<file path="src/rtl/cpu_defs.sv">
// cpu_defs: shared fetch-stage state encoding, error codes and constant words
package cpu_defs;
  typedef enum logic [2:0] {S_IDLE, S_REQ, S_WAIT, S_HOLD, S_DRAIN, S_ERR} state_t;
  localparam logic [1:0]  ERR_NONE     = 2'b00;
  localparam logic [1:0]  ERR_MISALIGN = 2'b01;
  localparam logic [1:0]  ERR_TIMEOUT  = 2'b10;
  localparam logic [31:0] NOP_WORD     = 32'h0000_0000;
  localparam logic [31:0] BASE_ADDR    = 32'h0000_3000;
endpackage

</file>
<file path="src/rtl/if_fetch.sv">
// if_fetch: instruction fetch stage with imem handshake, IR hand-off, redirect and error handling
module if_fetch
  import cpu_defs::*;
#(
  parameter int unsigned TIMEOUT  = 16,
  parameter logic [31:0] NOP_WORD = cpu_defs::NOP_WORD
) (
  input  logic        clk,
  input  logic        rst,
  input  logic [31:0] pc,
  output logic        pcwr,
  input  logic        redirect,
  output logic        imem_req,
  output logic [31:0] imem_addr,
  input  logic        imem_gnt,
  input  logic        imem_rvalid,
  input  logic [31:0] imem_rdata,
  output logic [31:0] ir,
  output logic [31:0] ir_pc,
  output logic        ir_valid,
  input  logic        id_ready,
  output logic        fetch_err,
  output logic [1:0]  err_code
);
  localparam int CW = $clog2(TIMEOUT + 1);
  localparam logic [CW-1:0] CMAX = CW'(TIMEOUT);
  state_t state_q, state_d;
  logic [CW-1:0] cnt_q, cnt_d, cnt_inc;
  logic [31:0] pend_q, pend_d, ir_q, ir_d, ir_pc_q, ir_pc_d;
  logic ir_valid_q, ir_valid_d, first_q, first_d, aligned, flush, timed_out;
  logic [1:0] err_q, err_d;
  assign aligned   = pc[1:0] == 2'b00;
  assign flush     = redirect && state_q inside {S_REQ, S_WAIT, S_HOLD, S_DRAIN};
  assign cnt_inc   = (cnt_q == CMAX) ? cnt_q : cnt_q + 1'b1;
  assign timed_out = cnt_inc == CMAX;
  always_comb begin
    state_d    = state_q;
    cnt_d      = cnt_q;
    pend_d     = pend_q;
    ir_d       = ir_q;
    ir_pc_d    = ir_pc_q;
    ir_valid_d = ir_valid_q;
    err_d      = err_q;
    first_d    = 1'b0;
    imem_req   = 1'b0;
    pcwr       = 1'b0;
    case (state_q)
      S_IDLE: state_d = S_REQ;
      S_REQ: begin
        // a redirect withdraws the request unless it is being granted this very cycle
        imem_req = aligned && (imem_gnt || !redirect);
        if (imem_req && imem_gnt) begin
          pend_d  = pc;
          cnt_d   = '0;
          state_d = redirect ? S_DRAIN : S_WAIT;
        end else if (!aligned && !redirect) begin
          state_d = S_ERR;
          err_d   = ERR_MISALIGN;
        end
      end
      S_WAIT: begin
        cnt_d = cnt_inc;
        if (imem_rvalid && !redirect) begin
          ir_d       = imem_rdata;
          ir_pc_d    = pend_q;
          ir_valid_d = 1'b1;
          first_d    = 1'b1;
          state_d    = S_HOLD;
        end else if (imem_rvalid) begin
          state_d = S_REQ;
        end else if (redirect) begin
          state_d = S_DRAIN;
        end else if (timed_out) begin
          state_d = S_ERR;
          err_d   = ERR_TIMEOUT;
        end
      end
      S_HOLD: begin
        pcwr = first_q;
        if (ir_valid_q && id_ready) begin
          ir_valid_d = 1'b0;
          state_d    = S_REQ;
        end
      end
      S_DRAIN: begin
        cnt_d = cnt_inc;
        if (imem_rvalid) begin
          state_d = S_REQ;
        end else if (timed_out) begin
          state_d = S_ERR;
          err_d   = ERR_TIMEOUT;
        end
      end
      default: ;
    endcase
    if (flush) begin
      pcwr       = 1'b1;
      ir_valid_d = 1'b0;
      ir_d       = NOP_WORD;
      if (state_q == S_HOLD) state_d = S_REQ;
    end
  end
  always_ff @(posedge clk) begin
    if (!rst) begin
      state_q    <= S_IDLE;
      cnt_q      <= '0;
      pend_q     <= '0;
      ir_q       <= NOP_WORD;
      ir_pc_q    <= '0;
      ir_valid_q <= 1'b0;
      first_q    <= 1'b0;
      err_q      <= ERR_NONE;
    end else begin
      state_q    <= state_d;
      cnt_q      <= cnt_d;
      pend_q     <= pend_d;
      ir_q       <= ir_d;
      ir_pc_q    <= ir_pc_d;
      ir_valid_q <= ir_valid_d;
      first_q    <= first_d;
      err_q      <= err_d;
    end
  end
  assign imem_addr = imem_req ? pc : '0;
  assign ir        = ir_q;
  assign ir_pc     = ir_pc_q;
  assign ir_valid  = ir_valid_q;
  assign fetch_err = state_q == S_ERR;
  assign err_code  = err_q;
endmodule
</file>
<file path="config.mk">
export PLATFORM = ihp-sg13g2
export DESIGN_NAME = if_fetch
export DESIGN_NICKNAME = d
export VERILOG_FILES = /design/src/rtl/cpu_defs.sv /design/src/rtl/if_fetch.sv
export SDC_FILE = /design/constraint.sdc
export NUM_CORES = 1
export LEC_CHECK = 0
export BUFFER_PORTS_ARGS = -buffer_cell sg13g2_buf_2
export CORE_AREA = 17 17 184 137
export CTS_CLUSTER_DIAMETER = 30
export DETAILED_ROUTE_END_ITERATION = 10
export DIE_AREA = 0 0 201 154
export PLACE_DENSITY = 0.76
export SYNTH_ARGS = -nofsm -noshare
export SYNTH_HDL_FRONTEND = slang
export SYNTH_SLANG_ARGS = --single-unit
</file>
<file path="constraint.sdc">
create_clock -name clk -period 1.4 [get_ports clk]
set_input_delay 0.07 -clock clk [delete_from_list [all_inputs] [get_ports clk]]
set_output_delay 0.07 -clock clk [all_outputs]
set_load 0.03 [all_outputs]
</file>
==> flow_summary.json, run 1 <==
{
  "status": "finished with violations",
  "violations": "fanout limit",
  "drive_gt1_share_pct": 25.3,
  "dp_hpwl_mm": 15.9,
  "slew_headroom_pct": 91.5,
  "path_cells": "nor2b_2 > and2_2 > nand2_2 > a21oi_2 > buf_8 > buf_8 > and2_1 > buf_2",
  "peakVddDrop_uv": 13300,
  "antenna_found_initial": 0,
  "endpoint_kind": "primary output",
  "grt_max_degree": 17,
  "grt_pass1_vias": 4677,
  "synth_area_sq_um": 9560,
  "skew_ps": 4.49,
  "numPortBuffers": 169,
  "final_nets": 945,
  "critPathRequiredTime_ps": 1330,
  "taps": 0,
  "dr.pass1.iters": 4,
  "drv_fanout": 1,
  "crit_type": "reg -> out",
  "fp.dieH_microns": 154,
  "viasPerCell": 5.14,
  "finalInstanceArea_sq_um": 13100,
  "yosysMostFrequentCell": "nand2_1",
  "ys_ff_latch": 108,
  "grt.overflow.total": 0,
  "ant_nets": 0,
  "leakage_nw": 499,
  "powerDensity_nw_per_um2": 550,
  "power_mw": 7.20,
  "synthTopCellsByArea": "dfrbpq_1 (55%), nand2_1 (10%), a21oi_1 (7.0%)",
  "clockBufferDepth": 2,
  "synthDistinctLibCells": 36,
  "swShare_pct": 15.0,
  "startpoint_type": "register",
  "maxClockFrequency_mhz": 763,
  "hp-class": "in -> reg",
  "dominantRegCellSynth": "dfrbpq_1",
  "finalHoldViolations": 0,
  "drt_wl_total_mm": 21.5,
  "register_area_sq_um": 5290,
  "grt_pass1_wl_mm": 32.2,
  "dpl.cell_count": 819,
  "route.detailed.drc": 0,
  "cts-root-buf": "buf_8",
  "max_stage_delay_ps": 180,
  "drv_cap": 0,
  "cts.clk_slew.worst_paths_ps": 30,
  "setup_viol_count_final": 0,
  "ioPinCount": 172,
  "grt_util_all_layers_pct": 9.10,
  "yosys.area.top_type": "dfrbpq_1",
  "nFillCells": 924,
  "die_w_microns": 201,
  "synth_common_cells": "nand2_1 (135), dfrbpq_1 (108), a21oi_1 (74)",
  "syn_area_per_cell_sq_um": 18.0,
  "cp.arrival_ps": 1240,
  "pwr-share-clk_pct": 36.0,
  "htreeDepth": 4,
  "pwr-share-seq_pct": 58.6,
  "fin_cells": 877,
  "period_share_pct": 93.7,
  "syn_inst": 531,
  "synth_warnings": 1,
  "clock_sink_count": 108,
  "wl_per_cell_microns": 24.5,
  "tns_ps": 0,
  "switchingPower_mw": 1.08,
  "diodes": 0,
  "worstMarginPinSlew_ps": 214,
  "core_area_sq_um": 19500,
  "ys_seq_area_share_pct": 55.3,
  "p_int_mw": 6.11,
  "cp_common_cell": "buf_8",
  "cts_buffers": 17,
  "start_util_pct": 49.0,
  "synthToLayoutAreaGrowth_pct": 36.8,
  "crit_fanout": 8,
  "gp_congestion": 0.552,
  "drt_iter0_markers": 156,
  "cpMaxStageDelayCell": "dfrbpq_1",
  "slew_viol_final": 0,
  "yosysTopAreaCellShare_pct": 55.3,
  "multiInputGateArea_sq_um": 3500,
  "final_util_pct": 67.0,
  "num_vias": 4506,
  "place_area_sq_um": 11700,
  "combPwrFrac_pct": 5.4,
  "rows": 31,
  "cts_tree": "done",
  "min_period_ps": 1310,
  "clk_latency_ps": 290,
  "die-area_sq_um": 31000
}
## critical path: cells and delay by family (launching register included)
| family | cells | cell delay [ps] |
|---|---|---|
| AND/OR/NAND/NOR | 4 | 400 |
| buffers and inverters | 3 | 290 |
| flip-flops | 1 | 180 |
| AO/OA/AOI/OAI | 1 | 80 |
## layer usage
metal	vias up	GRT usage, %	wire length (microns)
Metal2	2002	23.3	11800
Metal4	0	0.186	650
Metal5	-	0	0
Metal3	98	13.9	9010
Metal1	2406	-	-
## worst paths after layout
path                                 start      endpoint  slack (ps)  depth (start not counted)
worst max register to register  state_q[0]      ir_pc[8]         170                          7
worst min-delay path                 pc[5]     pend_q[5]          50                          3
worst min register to register   pend_q[1]     pend_q[1]         290                          1
worst max-delay path            state_q[0]  imem_addr[5]          90                          8
## sequential cells by signal (all words and copies together), names as in the netlist
| register | count |
|---|---|
| first_q | 1 |
| pend_q | 32 |
| ir | 32 |
| ir_pc | 32 |
| cnt_q | 5 |
| state_q | 3 |
| err_code | 2 |
| ir_valid | 1 |
## power by group through the flow
stage | clock [mW] | combinational [mW] | sequential [mW]
3_3_place_gp | 0 | 0.308 | 4.25
3_5_place_dp | 0 | 0.313 | 4.25
4_1_cts | 2.64 | 0.375 | 4.21
5_1_grt | 2.76 | 0.428 | 4.21
2_1_floorplan | 0 | 0.195 | 4.25
6_report | 2.59 | 0.392 | 4.22
## placed cells by master (no fill, tap or decap), types with 2 or more instances in the layout
cell	n
nor4_2	2
nor3_2	2
and2_1	63
nor4_1	3
xnor2_1	2
buf_8	9
nand3_1	3
buf_2	177
nor2b_1	2
dfrbpq_2	2
and3_1	3
buf_4	3
inv_1	12
dlygate4sd3_1	33
dfrbpq_1	106
tiehi	108
o21ai_1	11
nor2_1	12
buf_16	16
a221oi_1	2
buf_1	40
mux2_1	30
nand4_1	3
nand2b_2	2
a21oi_2	3
a21oi_1	74
a21o_1	2
nand2b_1	2
a22oi_1	4
tielo	2
nand2_1	134
## area by class of cell
type                       instances  area share (%)
clock buffer                      17            5.73
inverter                           9           0.388
sequential                       108            40.5
multi-input combinational        368            26.7
tie                              110            6.10
clock inverter                     4           0.166
timing repair buffer             261            20.4
## cell families after synthesis
logic type	after synthesis	share of synthesized area, %
xor+xnor	2	0.304
buf+inv	53	8.01
flops	108	55.3
mux	30	5.69
other cells	2	0.152
compound gates	97	9.69
simple gates	239	20.8
## stage by stage
stage / hold WS [ps] / setup WS (ps)
global placement: 242 / 212
finish: 45.1 / 88.7
detailed placement: 245 / 112
floorplan: 172 / 369
global route: 15.0 / -1.41
CTS: 25.7 / 13.4
## repair_timing
item,CTS,global route
gates cloned,0,0
endpoints found under the setup margin,31,31
pin swaps,0,3
endpoints found under the hold margin,34,0
resized for setup,3,9
hold buffers,33,0
setup buffers,1,3
Note: power is estimated with default switching activity, not from simulation.
==> run 2: changes to the inputs <==
--- a/config.mk
+++ b/config.mk
@@ -6,11 +6,12 @@
 export NUM_CORES = 1
 export LEC_CHECK = 0
 export BUFFER_PORTS_ARGS = -buffer_cell sg13g2_buf_2
-export CORE_AREA = 17 17 184 137
+export CORE_AREA = 17 17 179 134
 export CTS_CLUSTER_DIAMETER = 30
 export DETAILED_ROUTE_END_ITERATION = 10
-export DIE_AREA = 0 0 201 154
-export PLACE_DENSITY = 0.76
+export DIE_AREA = 0 0 196 151
+export PLACE_DENSITY = 0.8
+export RECOVER_POWER = 100
 export SYNTH_ARGS = -nofsm -noshare
 export SYNTH_HDL_FRONTEND = slang
 export SYNTH_SLANG_ARGS = --single-unit
==> flow_summary.json, run 2 (synthesis results as in run 1) <==
{
  "slew_viol_final": 0,
  "drt_iter0_markers": 268,
  "dpl.cell_count": 818,
  "layout_commonest_cell": "nand2_1",
  "die-area_sq_um": 29600,
  "cts_buffers": 17,
  "diodes": 0,
  "viasPerCell": 5.12,
  "worstMarginPinSlew_ps": 236,
  "startpoint_type": "register",
  "ioPinCount": 172,
  "core_area_sq_um": 18300,
  "rows": 30,
  "hp-class": "in -> reg",
  "grt_util_all_layers_pct": 9.22,
  "crit_fanout": 8,
  "antenna_found_initial": 0,
  "grt_pass1_wl_mm": 31.1,
  "gp_congestion": 0.563,
  "period_share_pct": 97.1,
  "setup_viol_count_final": 0,
  "slew_headroom_pct": 90.6,
  "num_vias": 4511,
  "htreeDepth": 4,
  "taps": 0,
  "leakage_nw": 415,
  "clock_sink_count": 108,
  "nFillCells": 837,
  "wl_per_cell_microns": 23.4,
  "endpoint_kind": "primary output",
  "cts_tree": "done",
  "die_w_microns": 196,
  "finalHoldViolations": 0,
  "register_area_sq_um": 5300,
  "skew_ps": 4.11,
  "final_cell_mix": "nand2_1 (134), buf_1 (117), tiehi (108)",
  "synthToLayoutAreaGrowth_pct": 38.6,
  "maxClockFrequency_mhz": 736,
  "drv_cap": 0,
  "final_nets": 949,
  "dp_hpwl_mm": 15.7,
  "grt_pass1_vias": 4744,
  "critPathRequiredTime_ps": 1330,
  "crit_type": "reg -> out",
  "clockBufferDepth": 2,
  "fp.dieH_microns": 151,
  "final_util_pct": 72.4,
  "ant_nets": 0,
  "status": "finished with violations",
  "multiInputGateArea_sq_um": 3500,
  "drt_wl_total_mm": 20.6,
  "min_period_ps": 1360,
  "route.detailed.drc": 0,
  "drv_fanout": 1,
  "fin_cells": 881,
  "clk_latency_ps": 290,
  "grt_setup_unrepaired": "yes",
  "grt_max_degree": 17,
  "start_util_pct": 52.3,
  "peakVddDrop_uv": 10100,
  "numPortBuffers": 169,
  "cp.arrival_ps": 1290,
  "violations": "fanout limit",
  "drive_gt1_share_pct": 17.3,
  "dr.pass1.iters": 4,
  "cts-root-buf": "buf_8",
  "grt.overflow.total": 0,
  "cts.clk_slew.worst_paths_ps": 30,
  "powerDensity_nw_per_um2": 544
}
[run 2: layout make-up]
| type | instances | share of cell area (%) |
|---|---|---|
| inverters | 9 | 0.383 |
| flip-flops and latches | 108 | 40.0 |
| tie cells | 110 | 6.03 |
| clock inverters | 4 | 0.164 |
| repair buffers | 265 | 21.4 |
| clock buffers | 17 | 5.66 |
| multi-input cells | 368 | 26.4 |
[run 2: worst paths after layout]
path | start | to | slack (ps) | cells past startpoint
worst min register to register | pend_q[1] | pend_q[1] | 290 | 1
worst min-delay path | rst | pend_q[17] | 7 | 2
worst max-delay path | state_q[2] | imem_addr[4] | 40 | 8
worst max register to register | state_q[0] | pend_q[6] | 70 | 8
[run 2: power by group]
| part | switching, mW | internal [mW] | total (mW) |
|---|---|---|---|
| clock network | 0.864 | 1.72 | 2.58 |
| logic | 0.205 | 0.206 | 0.411 |
| registers | 0.00949 | 4.21 | 4.22 |
[run 2: per-layer routing]
| metal | global-route usage [%] | wire length, microns | vias up |
|---|---|---|---|
| Metal3 | 14.4 | 8970 | 94 |
| Metal5 | 0 | 0 | - |
| Metal4 | 0.629 | 572 | 2 |
| Metal2 | 23.1 | 11100 | 1999 |
| Metal1 | - | - | 2416 |
[run 2: worst max-delay path, stage by stage (launching register included)]
cell	delay, ps
dfrbpq_2	220
inv_2	80
and2_2	120
nand2_2	50
a21oi_2	130
buf_8	130
buf_16	70
and2_1	100
buf_8	90
[run 2: what timing repair did]
action                                 4_1_cts  5_1_grt
setup buffers                                5        5
setup endpoints to repair                   31       38
endpoints found under the hold margin       32        0
resized for setup                           13       43
hold buffers                                32        0
pin swaps                                    2        5
[run 2: stage by stage]
stage                     hold slack, ps  total power, mW  TNS (ps)  worst slack [ps]  instance area (sq um)
final                               7.39             7.21         0              40.5                  13200
after global placement               242             4.56         0               164                  11600
after detailed placement             246             4.56         0              86.9                  11600
after global routing                12.3             7.39     -1140             -57.5                  13200
after floorplan                      172             4.45         0               369                  10300
after CTS                           5.39             7.21    -0.231            -0.231                  13000
==> run 3: changes to the inputs <==
--- a/config.mk
+++ b/config.mk
@@ -6,11 +6,12 @@
 export NUM_CORES = 1
 export LEC_CHECK = 0
 export BUFFER_PORTS_ARGS = -buffer_cell sg13g2_buf_2
-export CORE_AREA = 17 17 179 134
+export CORE_AREA = 17 17 178 133
+export CTS_BUF_LIST = sg13g2_buf_8
 export CTS_CLUSTER_DIAMETER = 30
 export DETAILED_ROUTE_END_ITERATION = 10
-export DIE_AREA = 0 0 196 151
-export PLACE_DENSITY = 0.8
+export DIE_AREA = 0 0 195 150
+export PLACE_DENSITY = 0.81
 export RECOVER_POWER = 100
 export SYNTH_ARGS = -nofsm -noshare
 export SYNTH_HDL_FRONTEND = slang
==> flow_summary.json, run 3 (synthesis results as in run 1) <==
{
  "start_util_pct": 52.6,
  "grt_util_all_layers_pct": 9.31,
  "status": "finished with violations",
  "dr.pass1.iters": 4,
  "wl_metal2_mm": 10.9,
  "slew_headroom_pct": 91.8,
  "cp.arrival_ps": 1250,
  "cts_tree": "done",
  "drive_gt1_share_pct": 17.1,
  "clk_latency_ps": 230,
  "wl_per_cell_microns": 23.3,
  "core_area_sq_um": 18200,
  "die_w_microns": 195,
  "fp.dieH_microns": 150,
  "grt_max_degree": 17,
  "taps": 0,
  "startpoint": "state_q[0]",
  "crit_fanout": 8,
  "route.detailed.drc": 0,
  "drt_wl_total_mm": 20.1,
  "period_share_pct": 94.5,
  "violations": "fanout limit",
  "maxClockFrequency_mhz": 756,
  "slew_viol_final": 0,
  "worstMarginPinSlew_ps": 206,
  "final_cell_mix": "nand2_1 (134), buf_1 (118), tiehi (108)",
  "cts_buffers": 17,
  "num_vias": 4422,
  "dpl_worst_slack_ps": 122,
  "final_util_pct": 68.2,
  "htreeDepth": 4,
  "endpoint_kind": "primary output",
  "final_nets": 932,
  "top_layer": "Metal5",
  "switchingPower_mw": 0.928,
  "min-delay-start": "imem_rdata[21]",
  "layout_commonest_cell": "nand2_1",
  "clock_sink_count": 108,
  "skew_ps": 5.74,
  "dp_hpwl_mm": 16.5,
  "setup_viol_count_final": 0,
  "cts.clk_slew.worst_paths_ps": 40,
  "pwr-share-clk_pct": 26.1,
  "rows": 30,
  "register_area_sq_um": 5300,
  "synthToLayoutAreaGrowth_pct": 29.7,
  "grt_setup_unrepaired": "yes",
  "dr_wl_metal4_microns": 686,
  "min_period_ps": 1320,
  "swShare_pct": 15.0,
  "leakage_nw": 426,
  "powerDensity_nw_per_um2": 500,
  "finalHoldViolations": 0,
  "peakVddDrop_uv": 12800,
  "drv_cap": 0,
  "multiInputGateArea_sq_um": 3500,
  "grt_pass1_vias": 4674,
  "diodes": 0,
  "place_area_sq_um": 11600,
  "die-area_sq_um": 29300,
  "wl_metal3_mm": 8.52,
  "drt_iter0_markers": 220,
  "reg2reg_from": "state_q[0]",
  "drv_fanout": 1,
  "nFillCells": 924,
  "ant_nets": 0,
  "pwr-share-seq_pct": 68.0,
  "antenna_found_initial": 0,
  "cts-root-buf": "buf_8",
  "grt.overflow.total": 0,
  "viasPerCell": 5.12,
  "grt_pass1_wl_mm": 31.2,
  "numPortBuffers": 169,
  "crit_type": "reg -> out",
  "critPathRequiredTime_ps": 1330,
  "worst_slack_ps": 77.2,
  "clockBufferDepth": 2,
  "ioPinCount": 172,
  "hp-class": "in -> reg",
  "finalInstanceArea_sq_um": 12400,
  "gp_congestion": 0.568,
  "p_int_mw": 5.27,
  "startpoint_type": "register",
  "combPwrFrac_pct": 5.9
}
[run 3: changes by cell type in the layout (fill, tap and decap cells not counted), moves of 2 or more]
cell,change
buf_16,-18
dlygate4sd3_1,-15
buf_2,+9
buf_8,+4
buf_4,+2
[run 3: critical path, stage by stage, from the launching register on]
cell and delay [ps]:
dfrbpq_2 210, nor2b_2 110, and2_2 130, nand2_2 50
a21oi_2 120, buf_8 120, buf_8 80, and2_1 90
buf_4 110
[run 3: worst paths after layout]
| path | endpoint | slack (ps) | cells past startpoint |
|---|---|---|---|
| hold / removal | ir[21] | 20 | 3 |
| hold reg to reg | pend_q[0] | 290 | 1 |
| setup / recovery | imem_addr[28] | 80 | 8 |
| setup reg to reg | pend_q[12] | 80 | 8 |
[run 3: cell type report]
type                    instances  area share [%]
multi-input cells             368            28.2
flip-flops and latches        108            42.7
clock inverters                 4           0.176
repair buffers                248            18.8
clock buffers                  17            3.23
inverters                       9           0.410
tie cells                     110            6.44
[run 3: power groups by stage]
stage	Combinational [mW]	Clock, mW	Sequential [mW]
2_1_floorplan	0.195	0	4.25
3_3_place_gp	0.300	0	4.25
3_5_place_dp	0.309	0	4.26
4_1_cts	0.334	1.66	4.21
5_1_grt	0.400	1.78	4.21
6_report	0.366	1.62	4.21
[run 3: what timing repair did]
action                                  4_1_cts  5_1_grt
endpoints found under the setup margin       19       23
pin swaps                                     0        3
resized for setup                             9       20
cloned                                        0        0
hold buffers                                 10        7
setup buffers                                 2        4
endpoints found under the hold margin        10        7
[run 3: layer usage]
layer | track usage (%) | vias to the layer above
Metal3 | 14.1 | 100
Metal5 | 0 | -
Metal4 | 0.253 | 3
Metal1 | - | 2378
Metal2 | 24.3 | 1941
[run 3: per-stage QoR]
stage          setup TNS, ps  std cells  hold slack, ps  total power, mW
3_5_place_dp               0        821             241             4.56
2_1_floorplan              0        639             172             4.45
6_report                   0        864            17.0             6.19
3_3_place_gp               0        821             239             4.55
5_1_grt                 -100        864          0.0353             6.39
4_1_cts                    0        854           0.284             6.20
